===== src/rtl/mash_pkg.sv =====
// ============================================================================
// Module : mash_pkg
// Shared types and constants for the MASH 1-1 delta-sigma modulator.
// Rev    : 1.0  initial release
// ============================================================================
`default_nettype none

package mash_pkg;

    // Output level of the two-stage MASH: range {-1, 0, 1, 2}
    typedef logic signed [2:0] level_t;

    typedef enum logic [0:0] {
        ST_IDLE = 1'b0,
        ST_RUN  = 1'b1
    } state_t;

    // Fibonacci LFSR x^16+x^14+x^13+x^11+1, right-shifting form
    localparam logic [15:0] c_lfsr_seed = 16'hACE1;
    localparam logic [15:0] c_lfsr_taps = 16'h002D;

endpackage

`default_nettype wire


===== src/rtl/dsm_acc_stage.sv =====
// ============================================================================
// Module : dsm_acc_stage
// One first-order accumulator stage: registered residue and carry out, with
// the not-yet-registered residue exposed for chaining into the next stage.
// Rev    : 1.0  initial release
// ============================================================================
`default_nettype none

module dsm_acc_stage #(
    parameter int WIDTH = 16
) (
    input  logic             aclk,
    input  logic             arst_n,
    input  logic             i_en,
    input  logic [WIDTH-1:0] i_add,
    input  logic             i_cin,
    output logic [WIDTH-1:0] o_sum,
    output logic             o_carry
);

    logic [WIDTH-1:0] r_acc;
    logic             r_carry;
    logic [WIDTH:0]   w_sum;

    assign w_sum   = {1'b0, r_acc} + {1'b0, i_add} + {{WIDTH{1'b0}}, i_cin};
    assign o_sum   = w_sum[WIDTH-1:0];
    assign o_carry = r_carry;

    always_ff @(posedge aclk) begin
        if (!arst_n) begin
            r_acc   <= '0;
            r_carry <= 1'b0;
        end else if (i_en) begin
            r_acc   <= w_sum[WIDTH-1:0];
            r_carry <= w_sum[WIDTH];
        end
    end

endmodule

`default_nettype wire


===== src/rtl/mash11_dsm.sv =====
// ============================================================================
// Module : mash11_dsm
// MASH 1-1 delta-sigma modulator with AXI-Stream sample input, one-entry
// buffer and underrun flag. Define MASH11_DITHER_EN for LFSR carry-in dither.
// Rev    : 1.0  initial release
// ============================================================================
`default_nettype none

module mash11_dsm #(
    parameter int WIDTH    = 16,
    parameter int OSR_LOG2 = 5
) (
    input  logic             aclk,
    input  logic             arst_n,
    input  logic [WIDTH-1:0] s_axis_data_tdata,
    input  logic             s_axis_data_tvalid,
    output logic             s_axis_data_tready,
    output logic [2:0]       m_axis_data_tdata,
    output logic             m_axis_data_tvalid,
    output logic             underrun
);

    import mash_pkg::*;

    localparam logic [OSR_LOG2-1:0] c_cnt_last = '1;
    localparam logic [OSR_LOG2-1:0] c_cnt_one  = 1;

    state_t              r_state;
    logic [OSR_LOG2-1:0] r_cnt;
    logic [WIDTH-1:0]    r_buf;
    logic                r_buf_valid;
    logic [WIDTH-1:0]    r_hold;
    logic                r_underrun;
    logic                r_c2_d;
    level_t              r_level;
    logic                r_m_tvalid;

    logic                w_run;
    logic                w_tick;
    logic                w_accept;
    logic                w_cin;
    logic [WIDTH-1:0]    w_u;
    level_t              w_level;

    logic [WIDTH-1:0]    w_add   [2];
    logic                w_cin_s [2];
    logic [WIDTH-1:0]    w_sum   [2];
    logic                w_carry [2];

    assign w_run              = (r_state == ST_RUN);
    assign w_tick             = w_run && (r_cnt == c_cnt_last);
    assign s_axis_data_tready = ~r_buf_valid | w_tick;
    assign w_accept           = s_axis_data_tvalid & s_axis_data_tready;

    // Sample sequencing: hold feeds the modulator, buf stages the next sample
    always_ff @(posedge aclk) begin
        if (!arst_n) begin
            r_state     <= ST_IDLE;
            r_cnt       <= '0;
            r_buf       <= '0;
            r_buf_valid <= 1'b0;
            r_hold      <= '0;
            r_underrun  <= 1'b0;
        end else begin
            r_underrun <= 1'b0;
            case (r_state)
                ST_IDLE: begin
                    if (w_accept) begin
                        r_hold  <= s_axis_data_tdata;
                        r_cnt   <= '0;
                        r_state <= ST_RUN;
                    end
                end
                ST_RUN: begin
                    r_cnt <= r_cnt + c_cnt_one;
                    if (w_tick && r_buf_valid) begin
                        r_hold      <= r_buf;
                        r_buf_valid <= 1'b0;
                    end
                    if (w_tick && !r_buf_valid && !w_accept) begin
                        r_underrun <= 1'b1;
                    end
                    // A capture on the tick edge overrides the clear above
                    if (w_accept) begin
                        r_buf       <= s_axis_data_tdata;
                        r_buf_valid <= 1'b1;
                    end
                end
                default: r_state <= ST_IDLE;
            endcase
        end
    end

`ifdef MASH11_DITHER_EN
    logic [15:0] r_lfsr;

    always_ff @(posedge aclk) begin
        if (!arst_n) begin
            r_lfsr <= c_lfsr_seed;
        end else if (w_run) begin
            r_lfsr <= {^(r_lfsr & c_lfsr_taps), r_lfsr[15:1]};
        end
    end

    assign w_cin = r_lfsr[0];
`else
    assign w_cin = 1'b0;
`endif

    assign w_u        = {~r_hold[WIDTH-1], r_hold[WIDTH-2:0]};
    assign w_add[0]   = w_u;
    assign w_add[1]   = w_sum[0];
    assign w_cin_s[0] = w_cin;
    assign w_cin_s[1] = 1'b0;

    for (genvar g = 0; g < 2; g++) begin : g_stage
        dsm_acc_stage #(
            .WIDTH (WIDTH)
        ) u_stage (
            .aclk    (aclk),
            .arst_n  (arst_n),
            .i_en    (w_run),
            .i_add   (w_add[g]),
            .i_cin   (w_cin_s[g]),
            .o_sum   (w_sum[g]),
            .o_carry (w_carry[g])
        );
    end

    // Stage-2 carry is differentiated so its noise cancels over time
    assign w_level = $signed({2'b00, w_carry[0]}) + $signed({2'b00, w_carry[1]})
                   - $signed({2'b00, r_c2_d});

    always_ff @(posedge aclk) begin
        if (!arst_n) begin
            r_c2_d     <= 1'b0;
            r_level    <= '0;
            r_m_tvalid <= 1'b0;
        end else if (w_run) begin
            r_c2_d     <= w_carry[1];
            r_level    <= w_level;
            r_m_tvalid <= 1'b1;
        end else begin
            r_level    <= '0;
            r_m_tvalid <= 1'b0;
        end
    end

    assign m_axis_data_tdata  = r_level;
    assign m_axis_data_tvalid = r_m_tvalid;
    assign underrun           = r_underrun;

endmodule

`default_nettype wire


===== config.mk =====
export PLATFORM = asap7
export DESIGN_NAME = mash11_dsm
export DESIGN_NICKNAME = d
export VERILOG_FILES = /design/src/rtl/mash_pkg.sv /design/src/rtl/dsm_acc_stage.sv /design/src/rtl/mash11_dsm.sv
export SDC_FILE = /design/constraint.sdc
export NUM_CORES = 1
export LEC_CHECK = 0
export CAP_MARGIN = 20
export CELL_PAD_IN_SITES_DETAIL_PLACEMENT = 0
export CELL_PAD_IN_SITES_GLOBAL_PLACEMENT = 2
export CORE_ASPECT_RATIO = 2
export CORE_MARGIN = 0.5
export CORE_UTILIZATION = 43
export CORNER = BC
export DETAILED_ROUTE_END_ITERATION = 10
export DONT_BUFFER_PORTS = 1
export PLACE_DENSITY = 0.93
export SYNTH_ARGS = -nofsm -noshare
export SYNTH_HDL_FRONTEND = slang
export SYNTH_SLANG_ARGS = --single-unit

===== constraint.sdc =====
# times in ps, capacitances in fF
create_clock -name aclk -period 514 [get_ports aclk]
set_clock_uncertainty 20 [all_clocks]
set_input_delay 102.8 -clock aclk [delete_from_list [all_inputs] [get_ports aclk]]
set_output_delay 102.8 -clock aclk [all_outputs]
set_load 10 [all_outputs]

==> reports/results.ini, run 1 <==
[outcome]
status=completed

[placed_design]
gp_congestion=0.5569
hpwl_um=1041
port_buffers=0
post-place-cells=750

[global_route]
grt_overflow_total=0
grt_start_max_net_pins=75
grtUsageTotal_pct=8.071
grt_pass1_vias=5018
grt_first_pass_wirelength_um=2325

[worst_setup_path]
cp.arrival_ps=493
required_ps=535
crit_buf_inv=3
worst_r2r_path_depth=15
cp_common_cell=FAx1
crit_chain=INVx1 -> FAx1 -> BUFx3 -> FAx1 -> FAx1 -> INVx1 -> FAx1 -> MAJx2 -> OA211x2 -> OR5x1 -> OA221x2 -> OR4x1 -> AND3x2 -> OR4x1 -> NAND2x2
cpPeakStageDelay_ps=51
crit_path_end_kind=flip-flop
critPathTopFamily=adder cells
r2r_end=g_stage[1].u_stage.r_acc[14]
cp_slowest_cell=DFFHQNx1
crit_fanout=4
setup.worst_path.start=r_hold[1]
startpoint_type=flip-flop
r2r_slack_ps=42
r2r-start=r_hold[1]
crit_type=reg2reg

[floorplanning]
start_util_pct=43.77
die_width_um=10.81
io_pins=25
die_y_um=20.61
die-area_um2=222.7
num_rows=72
design.core.area_um2=189.0

[synthesis]
async_flop_share_pct=0
synthCells=644
yosysTopAreaCellShare_pct=27.86
synth-simple-area-share_pct=27.72
avgSynthCellArea_um2=0.1284
synth_xor_xnor_area_share_pct=10.12
ys_ff_latch=79
synth_area_leader_cell=DFFHQNx1
yosys.cell_types.count=45
ys_seq_area_share_pct=27.86
ys_warn_count=1
dominantRegCellSynth=DFFHQNx1
synthTopCellsByArea=DFFHQNx1 28%, OA211x2 8.6%, NAND2x1 8.0%
synth_comb_area_leader=simple AND/OR/NAND/NOR gates
synth_nets=667
synth.cell_area_um2=82.70
synth_adder_area_share_pct=3.526
synth_compound_area_share_pct=24.42

[route]
drt_iter0_drc=158
viasPerCell=7.000
wirelength_m2_um=565
drt-pass1-iter-count=4
wl_um=1438
wl_m3_um=786
wl_per_cell_um=1.877
ant_nets=0
drc_errors=0
vias=5362
m4WireLength_um=56

[clocking]
postCtsSetupRepairBufs=0
tritoncts=built
clock_path_buffers=2
clock_latency_ps=51
clk_root_buffer_cell=BUFx4
numCtsBuffers=9
cts.clk_slew.worst_paths_ps=25
cts_sinks=79
ctsHoldBuffers=0
h-tree-depth=3
cts_resized=0

[final_layout]
area_growth_pct=4.143
antenna_cells=0
drive_gt1_share_pct=39.39
fin_cells=766
nNetsFinal=640

[timing]
worstMarginPinSlew_ps=217.3
fmax_mhz=2119
fin_setup_tns_ps=0
hold_slack_ps=25.52
setup_viol=0
final_max_slew_viol_count=0
period_minus_slack_ps=471.9
fin_crit_sh_pct=91.80
max_slew_margin_pct=32.10
final_hold_viol_count=0
rsz0062_at_grt=no

[worst_hold_path]
hold_start=r_buf_valid
hold_depth=1
min_path_type=reg2reg
hold_end=underrun

[power_and_ir_drop]
finalPower_uw=815.2
vdd_drop_max_mv=2.491
leakagePower_uw=0.05636
power_density_mw_per_mm2=9465

[run]
drv_cap=0

## state kept, by name (all words and copies together), names as in the netlist, 2 cells and up
register / flops
g_stage.u_stage.r_acc: 32
m_axis_data_tdata: 3
r_cnt: 5
g_stage.u_stage.o_carry: 2
r_hold: 16
r_buf: 16
## layout by cell type (no fill, tap or decap), types with 2 or more instances in the layout
| cell type | n |
|---|---|
| NOR2x1 | 28 |
| AND3x1 | 25 |
| INVx3 | 2 |
| BUFx24 | 2 |
| OAI22x1 | 4 |
| OA22x2 | 5 |
| OAI21x1 | 14 |
| MAJx2 | 16 |
| OR5x1 | 3 |
| OA21x2 | 16 |
| AOI211x1 | 6 |
| AO221x1 | 3 |
| DFFHQNx1 | 78 |
| AND5x1 | 5 |
| BUFx4 | 9 |
| XOR2x2 | 15 |
| FAx1 | 4 |
| NAND3x1 | 7 |
| XNOR2x2 | 35 |
| INVx1 | 35 |
| OA31x2 | 6 |
| NOR3x1 | 3 |
| NAND2x1 | 76 |
| AND4x1 | 7 |
| OR4x1 | 12 |
| AO21x1 | 37 |
| OR2x2 | 18 |
| OR3x1 | 19 |
| AO31x2 | 3 |
| BUFx3 | 5 |
| AOI21x1 | 7 |
| OA211x2 | 61 |
| AND2x2 | 40 |
## how the worst max path moves through the flow
stage                                   endpoint  slack (ps)  depth (start not counted)
floorplan           g_stage[1].u_stage.r_acc[14]          46                         15
global route        g_stage[1].u_stage.r_acc[14]          29                         15
global placement    g_stage[1].u_stage.r_acc[14]          47                         15
detailed placement  g_stage[1].u_stage.r_acc[14]          42                         15
CTS                 g_stage[1].u_stage.r_acc[14]          43                         15
finish              g_stage[1].u_stage.r_acc[14]          42                         15
## synth_stat cells (12+ instances only)
cell and number:
INVx1 35, OAI21x1 14, OA211x2 61, AO21x1 37, NOR2x1 28, AND3x1 25
OR4x1 12, NAND2x1 76, XNOR2x2 35, OA21x2 16, MAJx2 16, OR2x2 18
OR3x1 19, BUFx2 34, AND2x2 40, DFFHQNx1 79, XOR2x2 15
## power by group
group / leakage (µW) / switching, µW / internal [µW]
sequential: 0.0129 / 38.8 / 266
combinational: 0.0416 / 150 / 165
clock: 0.00193 / 93.9 / 102
total: 0.0564 / 283 / 533
## worst reg2reg max path, stage delays in order (launching register included)
cell and delay [ps]:
DFFHQNx1 51, INVx1 16, FAx1 43, BUFx3 20, FAx1 21, FAx1 32, INVx1 17, FAx1 23
MAJx2 30, OA211x2 26, OR5x1 36, OA221x2 32, OR4x1 35, AND3x2 19, OR4x1 31, NAND2x2 11
## area by class of cell
type | count | area, µm²
timing repair buffer | 5 | 0.4374
multi-input combinational | 486 | 54.40
clock buffer | 12 | 1.866
tap | 144 | 4.199
sequential | 79 | 23.05
inverter | 36 | 1.589
fill | 931 | 102.8
clock inverter | 4 | 0.5832
## through the flow
step / utilization [%] / worst slack (ps) / cell area [µm²]
floorplan: - / 46.36 / 82.70
global placement: 44.28 / 46.95 / 83.67
detailed placement: 44.28 / 42.24 / 83.67
CTS: 45.58 / 42.76 / 86.12
global route: 45.58 / 28.94 / 86.12
finish: 45.58 / 42.13 / 86.12
## routing by layer
| layer | share of wire, % | track usage [%] | vias to the layer above |
|---|---|---|---|
| M1 | - | - | 2193 |
| M3 | 55 | 17.22 | 142 |
| M7 | 0 | 0 | - |
| M4 | 3.9 | 1.482 | 30 |
| M6 | 0 | 0 | 0 |
| M2 | 39 | 18.15 | 2997 |
| M5 | 2.1 | 2.101 | 0 |
## kinds of logic after synthesis
logic type / count (synthesis)
simple gates: 246
compound gates: 168
buf+inv: 79
flops: 79
xor+xnor: 52
fa+ha+maj: 20
No activity file was read; power rests on OpenSTA's default activity.
==> inputs of run 2 (changes only) <==
ABC_AREA = 1   (was default)
CORE_UTILIZATION = 42   (was 43)
HOLD_SLACK_MARGIN = 2.0   (was default)
==> reports/results.ini, run 2 <==
[synthesis]
ys_warn_count=1
avgSynthCellArea_um2=0.1202
yosysTopAreaCellShare_pct=26.46
synth.cell_area_um2=87.06
ys_ff_latch=79
async_flop_share_pct=0
yosysMostFrequentCell=INVx1
dominantRegCellSynth=DFFHQNx1
synth_area_leader_cell=DFFHQNx1
ys_seq_area_share_pct=26.46
synthTopCellsByArea=DFFHQNx1 26%, AOI21x1 9.6%, NAND2x1 8.6%
synthCells=724
synth_nets=747
synthTopCellsByCount=88 x INVx1, 86 x NAND2x1, 79 x DFFHQNx1, 79 x NOR2x1, 72 x AOI21x1
yosys.cell_types.count=31

[placed_design]
hpwl_um=1175
port_buffers=0
placed_area_um2=89.33
gp_congestion=0.5275
post-place-cells=847

[final_layout]
final_common_cell=INVx1
largest_register=g_stage.u_stage.r_acc
reg_top3=g_stage.u_stage.r_acc: 32 flops, r_buf: 16 flops, r_hold: 16 flops
layout_common_cells=88 x INVx1, 86 x NAND2x1, 79 x NOR2x1
fin_cells=863
drive_gt1_share_pct=24.68
antenna_cells=0
nNetsFinal=731
largest_register_ffs=32
final_area_um2=91.33
area_growth_pct=4.907

[clocking]
cts.clk_slew.worst_paths_ps=23
cts_resized=0
tritoncts=built
h-tree-depth=3
cts_sinks=79
clock_latency_ps=51
ctsHoldBuffers=0
clock_path_buffers=2
postCtsSetupRepairBufs=0
numCtsBuffers=9
clk_root_buffer_cell=BUFx4

[power_and_ir_drop]
vdd_drop_max_mv=3.620
finalPower_uw=785.3
leakagePower_uw=0.05485
power_density_mw_per_mm2=8598

[worst_setup_path]
cpPeakStageDelay_ps=64
crit_chain=NOR2x1 -> FAx1 -> FAx1 -> FAx1 -> AND2x2 -> INVx1 -> AOI21x1 -> OAI21x1 -> INVx1 -> OAI21x1 -> NAND3x1 -> NAND2x1 -> XNOR2x2 -> OA21x2
required_ps=537
cp_slowest_cell=FAx1
crit_path_end_kind=flip-flop
startpoint_type=flip-flop
crit_type=reg2reg
cp.arrival_ps=402
crit_fanout=4
cp_common_cell=FAx1

[global_route]
grtUsageTotal_pct=8.358
grt_start_max_net_pins=76
grt_first_pass_wirelength_um=2541
grt_overflow_total=0
grt_pass1_vias=5382

[timing]
fmax_mhz=2635
final_hold_viol_count=0
fin_setup_tns_ps=0
period_minus_slack_ps=379.5
fin_crit_sh_pct=73.84
setup_viol=0
max_slew_margin_pct=36.80
rsz0062_at_grt=no
worstMarginPinSlew_ps=202.2
final_max_slew_viol_count=0
hold_slack_ps=24.79

[worst_hold_path]
min_path_type=reg2reg

[route]
wl_per_cell_um=1.783
drt-pass1-iter-count=3
highest_layer=M5
drc_errors=0
ant_nets=0
vias=5544
viasPerCell=6.424
m4WireLength_um=66
drt_iter0_drc=84
wirelength_m2_um=555
wl_m3_um=883
wl_um=1539

[floorplanning]
io_pins=25
start_util_pct=42.57
die_y_um=21.36
design.core.area_um2=204.5
die-area_um2=238.8
num_rows=75
die_width_um=11.18

[run]
drv_cap=0

[outcome]
status=completed

## run 2: cell types whose count changed in the layout (fill, tap and decap cells not counted), sizes merged, moves of 25 or more
cell / previous run / this run
AND2: 40 / 14
AOI21: 7 / 72
INV: 39 / 101
NAND2: 77 / 102
NOR2: 28 / 90
OA211: 61 / 36
OAI21: 14 / 49
XNOR2: 36 / 11
## run 2: final timing paths
check        slack [ps]                          end                       start  cells after the start
min reg2reg          25         m_axis_data_tdata[2]  g_stage[1].u_stage.o_carry                      1
max reg2reg         134  g_stage[1].u_stage.r_acc[9]                   r_hold[0]                     14
min                  25         m_axis_data_tdata[2]  g_stage[1].u_stage.o_carry                      1
max                 134  g_stage[1].u_stage.r_acc[9]                   r_hold[0]                     14
## run 2: report_power, final
group | switching, µW | internal [µW]
Combinational | 193 | 136
Sequential | 30.4 | 262
Clock | 104 | 59.1
## run 2: stage by stage
stage / utilization, % / setup WS, ps
CTS: 44.66 / 132.2
global placement: 43.69 / 131.8
floorplan: - / 154.6
detailed placement: 43.69 / 130.3
global route: 44.66 / 120.4
finish: 44.66 / 134.5
## run 2: final cells by class
cell class              count  area (µm²)
fillers                  1045       113.2
multi-input cells         519       57.27
flip-flops and latches     79       23.05
well taps                 150       4.374
inverters                  96       4.316
clock buffers              10       1.035
clock inverters             6      0.9623
repair buffers              3      0.3208
## run 2: worst max-delay path, delay by kind of cell (launching register included)
family,cells,cell delay (ps)
buffers and inverters,2,18
xor gates and xnor gates,1,23
adders and majority gates,3,131
AOI/OAI and AO/OA,4,54
and+or+nand+nor,4,72
DFF,1,52
## run 2: cells by family after synthesis
| kind of cell | share of synthesized area [%] |
|---|---|
| fa+ha+maj | 1.089 |
| buf+inv | 7.754 |
| compound gates | 31.39 |
| flops | 26.46 |
| simple gates | 26.29 |
| xor+xnor | 7.017 |
## run 2: per-layer routing
layer	GRT usage, %	vias to the layer above
M6	0	0
M4	1.894	30
M7	0	-
M1	-	2327
M2	16.82	3054
M3	19.18	133
M5	2.120	0
